### src/rtl/collision_scheduler.sv
// rtl/collision_scheduler.sv - once-per-frame ball/target overlap scan over one shared registered comparator
module collision_scheduler #(
  parameter int N_TARGETS = 4,
  parameter int X_POS_W   = 10,
  parameter int Y_POS_W   = 10,
  localparam int RECT_W   = 2 * X_POS_W + 2 * Y_POS_W,
  localparam int IDX_W    = (N_TARGETS > 1) ? $clog2(N_TARGETS) : 1
) (
  input  logic                          clk_i,
  input  logic                          rst_i,
  input  logic                          frame_start_i,
  input  logic [N_TARGETS-1:0]          en_mask_i,
  input  logic [RECT_W-1:0]             ball_i,
  input  logic [N_TARGETS*RECT_W-1:0]   tgt_i,
  output logic                          cmp_valid_o,
  output logic [RECT_W-1:0]             cmp_rect_1_o,
  output logic [RECT_W-1:0]             cmp_rect_2_o,
  input  logic                          cmp_hit_i,
  output logic                          busy_o,
  output logic                          done_o,
  output logic [N_TARGETS-1:0]          hits_o,
  output logic                          any_hit_o,
  output logic [IDX_W-1:0]              first_hit_o,
  output logic                          overrun_o
);

  typedef enum logic [1:0] {IDLE, RUN, DRAIN, DONE} state_t;

  localparam logic [IDX_W-1:0] LAST_IDX = IDX_W'(N_TARGETS - 1);

  state_t                 state;
  logic [IDX_W-1:0]       idx;
  logic [IDX_W-1:0]       idx_d;
  logic                   valid_d;
  logic [N_TARGETS-1:0]   acc;
  logic [N_TARGETS-1:0]   acc_nxt;
  logic [N_TARGETS-1:0]   mask_snap;
  logic [RECT_W-1:0]      ball_snap;
  logic [RECT_W-1:0]      tgt_snap [N_TARGETS];

  function automatic logic [IDX_W-1:0] lowest_set(input logic [N_TARGETS-1:0] v);
    lowest_set = '0;
    for (int i = N_TARGETS - 1; i >= 0; i--) begin
      if (v[i]) lowest_set = IDX_W'(i);
    end
  endfunction

  assign cmp_rect_1_o = ball_snap;
  assign cmp_rect_2_o = tgt_snap[idx];

  // The comparator answers one cycle after issue, so the delayed index tags the result.
  always_comb begin
    acc_nxt = acc;
    if (valid_d) acc_nxt[idx_d] = cmp_hit_i & mask_snap[idx_d];
  end

  always_ff @(posedge clk_i) begin
    if (rst_i) begin
      state       <= IDLE;
      idx         <= '0;
      idx_d       <= '0;
      valid_d     <= 1'b0;
      acc         <= '0;
      mask_snap   <= '0;
      ball_snap   <= '0;
      for (int i = 0; i < N_TARGETS; i++) tgt_snap[i] <= '0;
      cmp_valid_o <= 1'b0;
      busy_o      <= 1'b0;
      done_o      <= 1'b0;
      hits_o      <= '0;
      any_hit_o   <= 1'b0;
      first_hit_o <= '0;
      overrun_o   <= 1'b0;
    end else begin
      valid_d <= cmp_valid_o;
      idx_d   <= idx;
      acc     <= acc_nxt;
      if (frame_start_i && state != IDLE) overrun_o <= 1'b1;

      case (state)
        IDLE: begin
          done_o <= 1'b0;
          if (frame_start_i) begin
            ball_snap <= ball_i;
            mask_snap <= en_mask_i;
            for (int i = 0; i < N_TARGETS; i++) tgt_snap[i] <= tgt_i[i*RECT_W +: RECT_W];
            idx         <= '0;
            acc         <= '0;
            busy_o      <= 1'b1;
            cmp_valid_o <= 1'b1;
            state       <= RUN;
          end
        end
        RUN: begin
          if (idx == LAST_IDX) begin
            cmp_valid_o <= 1'b0;
            state       <= DRAIN;
          end else begin
            idx <= idx + 1'b1;
          end
        end
        DRAIN: begin
          // Publish including the result sampled this very cycle.
          hits_o      <= acc_nxt;
          any_hit_o   <= |acc_nxt;
          first_hit_o <= lowest_set(acc_nxt);
          done_o      <= 1'b1;
          state       <= DONE;
        end
        DONE: begin
          done_o <= 1'b0;
          busy_o <= 1'b0;
          state  <= IDLE;
        end
        default: state <= IDLE;
      endcase
    end
  end

endmodule

### config.mk
export PLATFORM = ihp-sg13g2
export DESIGN_NAME = collision_scheduler
export DESIGN_NICKNAME = d
export VERILOG_FILES = /design/src/rtl/collision_scheduler.sv
export SDC_FILE = /design/constraint.sdc
export NUM_CORES = 1
export LEC_CHECK = 0
export ABC_CLOCK_PERIOD_IN_PS = 1000
export BUFFER_PORTS_ARGS = -buffer_cell sg13g2_buf_4
export CORE_UTILIZATION = 39
export CTS_BUF_LIST = sg13g2_buf_8
export DETAILED_ROUTE_END_ITERATION = 6
export SLEW_MARGIN = 20
export SYNTH_ARGS = -nofsm -noshare
export SYNTH_HDL_FRONTEND = slang
export SYNTH_SLANG_ARGS = --single-unit
### constraint.sdc
create_clock -name clk_i -period 1 [get_ports clk_i]
set_input_delay 0.15 -clock clk_i [delete_from_list [all_inputs] [get_ports clk_i]]
set_output_delay 0.15 -clock clk_i [all_outputs]
set_load 0.02 [all_outputs]
After elaboration in Yosys (flattened, before gate mapping)
Memories as Yosys holds them, arrays and structs flattened. A register that Yosys moved wholly into a read port is not among the register bits.
Cells that the tools add are included.
W data, S select, Z words.
{ "totals": {"in_bits": 208, "mem_count": 1, "wordCells": 79, "ff_bits": 66, "out_inout_bits": 91, "mem_bits_rw": 160} }
{ "memory_table": {"columns": ["memory", "words", "word_bits", "read_ports", "rd_clocked_by_memory_dff", "wr", "line", "source"], "rows": [
  ["tgt_snap", 4, 40, 1, 1, 4, "39", "logic [RECT_W-1:0] tgt_snap [N_TARGETS];"]
]} }
{ "classes": {"eq_ne": 7, "magnitude_cmp": 2, "reduce_logical": 14, "n_bitwise": 5, "n_addsub": 1, "muxes": 35} }
{ "op_table": {"columns": ["op", "n"], "rows": [
  ["$mux W40", 4],
  ["$mux W2", 10],
  ["$mux W4", 3],
  ["$mux W1", 10],
  ["$pmux W2 S4", 1],
  ["$reduce_bool A2 Y1", 4],
  ["$eq A2 B2 Y1 const B", 3],
  ["$ne A2 B2 Y1 const B", 3],
  ["$pmux W1 S2", 3],
  ["$reduce_and A2 Y1", 3],
  ["$reduce_and A3 Y1", 2],
  ["$bwmux W4", 1],
  ["$or A1 B1 Y1", 4],
  ["$pmux W2 S2", 1],
  ["$reduce_or A4 Y1", 1],
  ["$lt A2 B3 Y1 const B", 1],
  ["$add A2 B1 Y2 const B", 1],
  ["$bmux W1 S2", 1],
  ["$demux W1 S2", 1],
  ["$eq A2 B1 Y1 const B", 1],
  ["$ge A2 B1 Y1 const B", 1],
  ["$logic_and A1 B1 Y1", 2],
  ["$logic_not A2 Y1", 1],
  ["$reduce_or A2 Y1", 1],
  ["$and A1 B1 Y1", 1]
]} }

Longest topological paths before layout
{ "logic_depth": {"depth_word": 10, "mapped_depth": 8, "ltp_nobuf": 5} }

Worst setup path before layout
Ideal clock, no wire load.
{ "synth_path": {"path_type": "reg2out", "from": "register (tool-made name)", "to": "output port cmp_rect_2_o[0]", "n_path_buf": 2, "path_stages_with_launch": 4, "setup_slack_ns": 0.068, "t_arrival_ns": 0.782, "required_time_ns": 0.850, "cell_sequence": "dfrbpq_1 buf_1 buf_2 mux4_1"} }
{ "synth_rtl": {"columns": ["element", "line", "source"], "rows": [
  ["to (decl)", "17", "output logic [RECT_W-1:0] cmp_rect_2_o,"]
]} }

==> reports/results.txt <==
Clock latency on the worst-skew pair: 0.27 ns
Hold crit path type: in -> reg
Crit Reg-Reg Endpoint: first_hit_o[0]
CP Class: reg -> out
CORE AREA: 0.04572 mm2
Final Hold Viols: 0
Power per cell area: 769.0 mW/mm2
Port bufs: 298
WL/cell: 27.00 um
Worst setup SP type: flop
Status: finished, violations left
Tmin final: 1.183 ns
R2R Path Start: idx_d[1]
CP arrival: 1.03 ns
Starting density of the core: 39.96%
Final worst path period share: 118.3%
Cts bufs inserted: 38
Vias in the first global route: 8309
Layout Skew: 0.01158 ns
RSZ-0062 raised after global routing: yes
Drt initial violations: 340
Tap cells: 0
Synth area leader: dfrbpq_1
Grt ovf: 0
Clock buffer depth: 3
Min Hold Slack: 0.05070 ns
Flop-to-flop setup slack: -0.02 ns
# rows: 56
Final ANT Viol Nets: 0
Max Clk Rate: 845.4 MHz
Seq/Total Area, Yosys: 61.16%
Hold path endpoint: tgt_snap[2][38]
Total Routed Length: 40.29 mm
Synth Register Bits: 228
Leak: 1.392 uW
Synth area leaders: dfrbpq_1 (61%), a22oi_1 (12%), mux4_1 (8.3%)
Setup total negative slack: -5.963 ns
GP Congestion: 0.5504
Failing checks: negative setup slack
Rel. slew slack: 92.21%
Post-Layout Inst Area: 0.02746 mm2
Share of cells above drive strength 1: 31.90%
Post-synth top flop: dfrbpq_1
Mapped Area: 0.01827 mm2
1st-pass router iterations: 4
Avg Vias per Cell: 5.097
Mean post-synth cell area: 22.09 um2
Crit. End Element: primary output
Critical path's slowest cell: mux4_1
Worst Reg-to-Reg Cells: 6
Max-fanout violation count: 0
Worst path max stage delay: 0.24 ns
Max cap viols: 0
Synth unique cells: 32
YS warnings: 1
Hold path depth: 3
Clock slew at reported path FFs: 0.03 ns
Post-place instance area: 0.02483 mm2
I/O pins: 299
Die Width: 251.4 um
Total GRT Usage: 8.111%
Post-Layout Cell Count: 1492
Least-Margin Pin Slew: 0.1953 ns
Cell with the most instances after synthesis: dfrbpq_1
H-tree Lvls: 3
Placed Cells: 1418
Hold path start: tgt_i[118]
Required @ worst endpoint: 0.85 ns
Drc violations: 0
Clock root cell: buf_8
TritonCTS clock tree: built
First-pass GRT wire length: 59.18 mm
Synth top area share: 61.16%
Num Clock Sinks: 228
Commonest cells in the netlist: dfrbpq_1 (228), inv_1 (209), a22oi_1 (206)
Worst Setup Slack, final: -0.1829 ns
Final Max Slew Viols: 0
N_diodes: 0
Initial antenna violation count: 0
Die area: 0.06322 mm2
Post-Syn Instances: 827
Final Net Count: 1698
Crit path cell chain: buf_16 -> buf_2 -> mux4_1 -> buf_4
Maximum vdd drop: 33.19 mV
Via count: 7605
Final setup fails: 42
Area delta synth->final: 50.28%
Detailed Place HPWL: 32.48 mm
Hold_buf cts: 0
Largest net degree at the start of global routing: 9
Worst-path maximum fanout: 8
Die Y-Extent: 251.4 um
[cells in the final DEF (no fill, tap or decap), types with 3 or more instances in the layout]
| master | synthesis | final |
|---|---|---|
| buf_4 | 4 | 303 |
| tiehi | 1 | 228 |
| dfrbpq_1 | 228 | 223 |
| inv_1 | 209 | 209 |
| a22oi_1 | 206 | 206 |
| buf_8 | 23 | 95 |
| buf_1 | 8 | 43 |
| mux4_1 | 40 | 40 |
| buf_16 | 13 | 38 |
| buf_2 | 12 | 18 |
| nor2_1 | 17 | 15 |
| o21ai_1 | 11 | 11 |
| and2_1 | 7 | 7 |
| a21oi_1 | 7 | 6 |
| nor3_1 | 8 | 6 |
| nand2_1 | 5 | 5 |
| dfrbpq_2 | 0 | 5 |
| nor2b_1 | 4 | 4 |
| mux2_1 | 4 | 4 |
| nor2_2 | 2 | 4 |
| nor3_2 | 2 | 4 |
| nand3b_1 | 3 | 3 |
| a21oi_2 | 2 | 3 |
[worst max path at each step]
stage / from / endpoint / slack [ns] / cells after the start
after global routing: flop / cmp_rect_2_o[16] / -0.28 / 4
after detailed placement: frame_start_i / tgt_snap[0][2] / -0.21 / 9
after floorplan: flop / cmp_rect_2_o[0] / 0.07 / 3
after CTS: flop / cmp_rect_2_o[26] / -0.22 / 4
final: flop / cmp_rect_2_o[18] / -0.18 / 4
after global placement: frame_start_i / cmp_rect_1_o[15] / -0.06 / 7
[report_power, final]
part / total, uW / internal [uW] / switching, uW
clock network: 5350 / 3030 / 2320
logic: 2600 / 1620 / 976
registers: 13200 / 13000 / 184
[layout make-up]
cell class	count	area [um2]
Clock buffer	41	967.1
Tie cell	228	1655
Timing Repair Buffer	456	7871
Fill cell	2310	18270
Multi-Input combinational cell	328	4629
Inverter	210	1145
Sequential cell	228	11180
Clock inverter	1	10.89
[metal layers]
layer   vias up  GRT usage (%)  routed length, um
Metal2     3340          20.58              23230
Metal3       60          12.59              16710
Metal4        0        0.05494                352
Metal1     4205              -                  -
Metal5        -              0                  0
[metrics by stage]
stage          utilization [%]  setup WS (ns)  power (uW)
2_1_floorplan                -        0.06778       14390
3_3_place_gp             54.25       -0.06303       15450
3_5_place_dp             54.31        -0.2066       15490
4_1_cts                  57.29        -0.2249       20930
5_1_grt                  60.05        -0.2825       21780
6_report                 60.05        -0.1829       21110
[critical path, delay by kind of cell, from the launching register on]
kind | cells | cell delay, ns
buf+inv | 3 | 0.29
mux | 1 | 0.24
flops | 1 | 0.22
[kinds of logic (layout without fill, tap and decap cells)]
family	Yosys count	count (layout)	synth area share, %
and+or+nand+nor	55	55	2.832
other	1	228	0.03974
buffers and inverters	270	708	13.70
AOI/OAI and AO/OA	229	229	13.52
DFF	228	228	61.16
muxes	44	44	8.743
[state kept, by name, indices dropped and copies added (netlist names), named ones only]
register and flops:
cmp_rect_1_o 40, done_o 1, valid_d 1, idx 2, idx_d 2, state 2, overrun_o 1, any_hit_o 1
first_hit_o 2, hits_o 4, acc 4, tgt_snap 160, mask_snap 4, busy_o 1, cmp_valid_o 1
[repair_timing]
| item | 4_1_cts | 5_1_grt |
|---|---|---|
| gates resized for setup | 39 | 95 |
| endpoints found under the hold margin | 0 | 0 |
| setup buffers | 16 | 19 |
| setup endpoints to repair | 112 | 208 |
| pin swaps | 15 | 136 |
(Power assumes the default switching activity.)
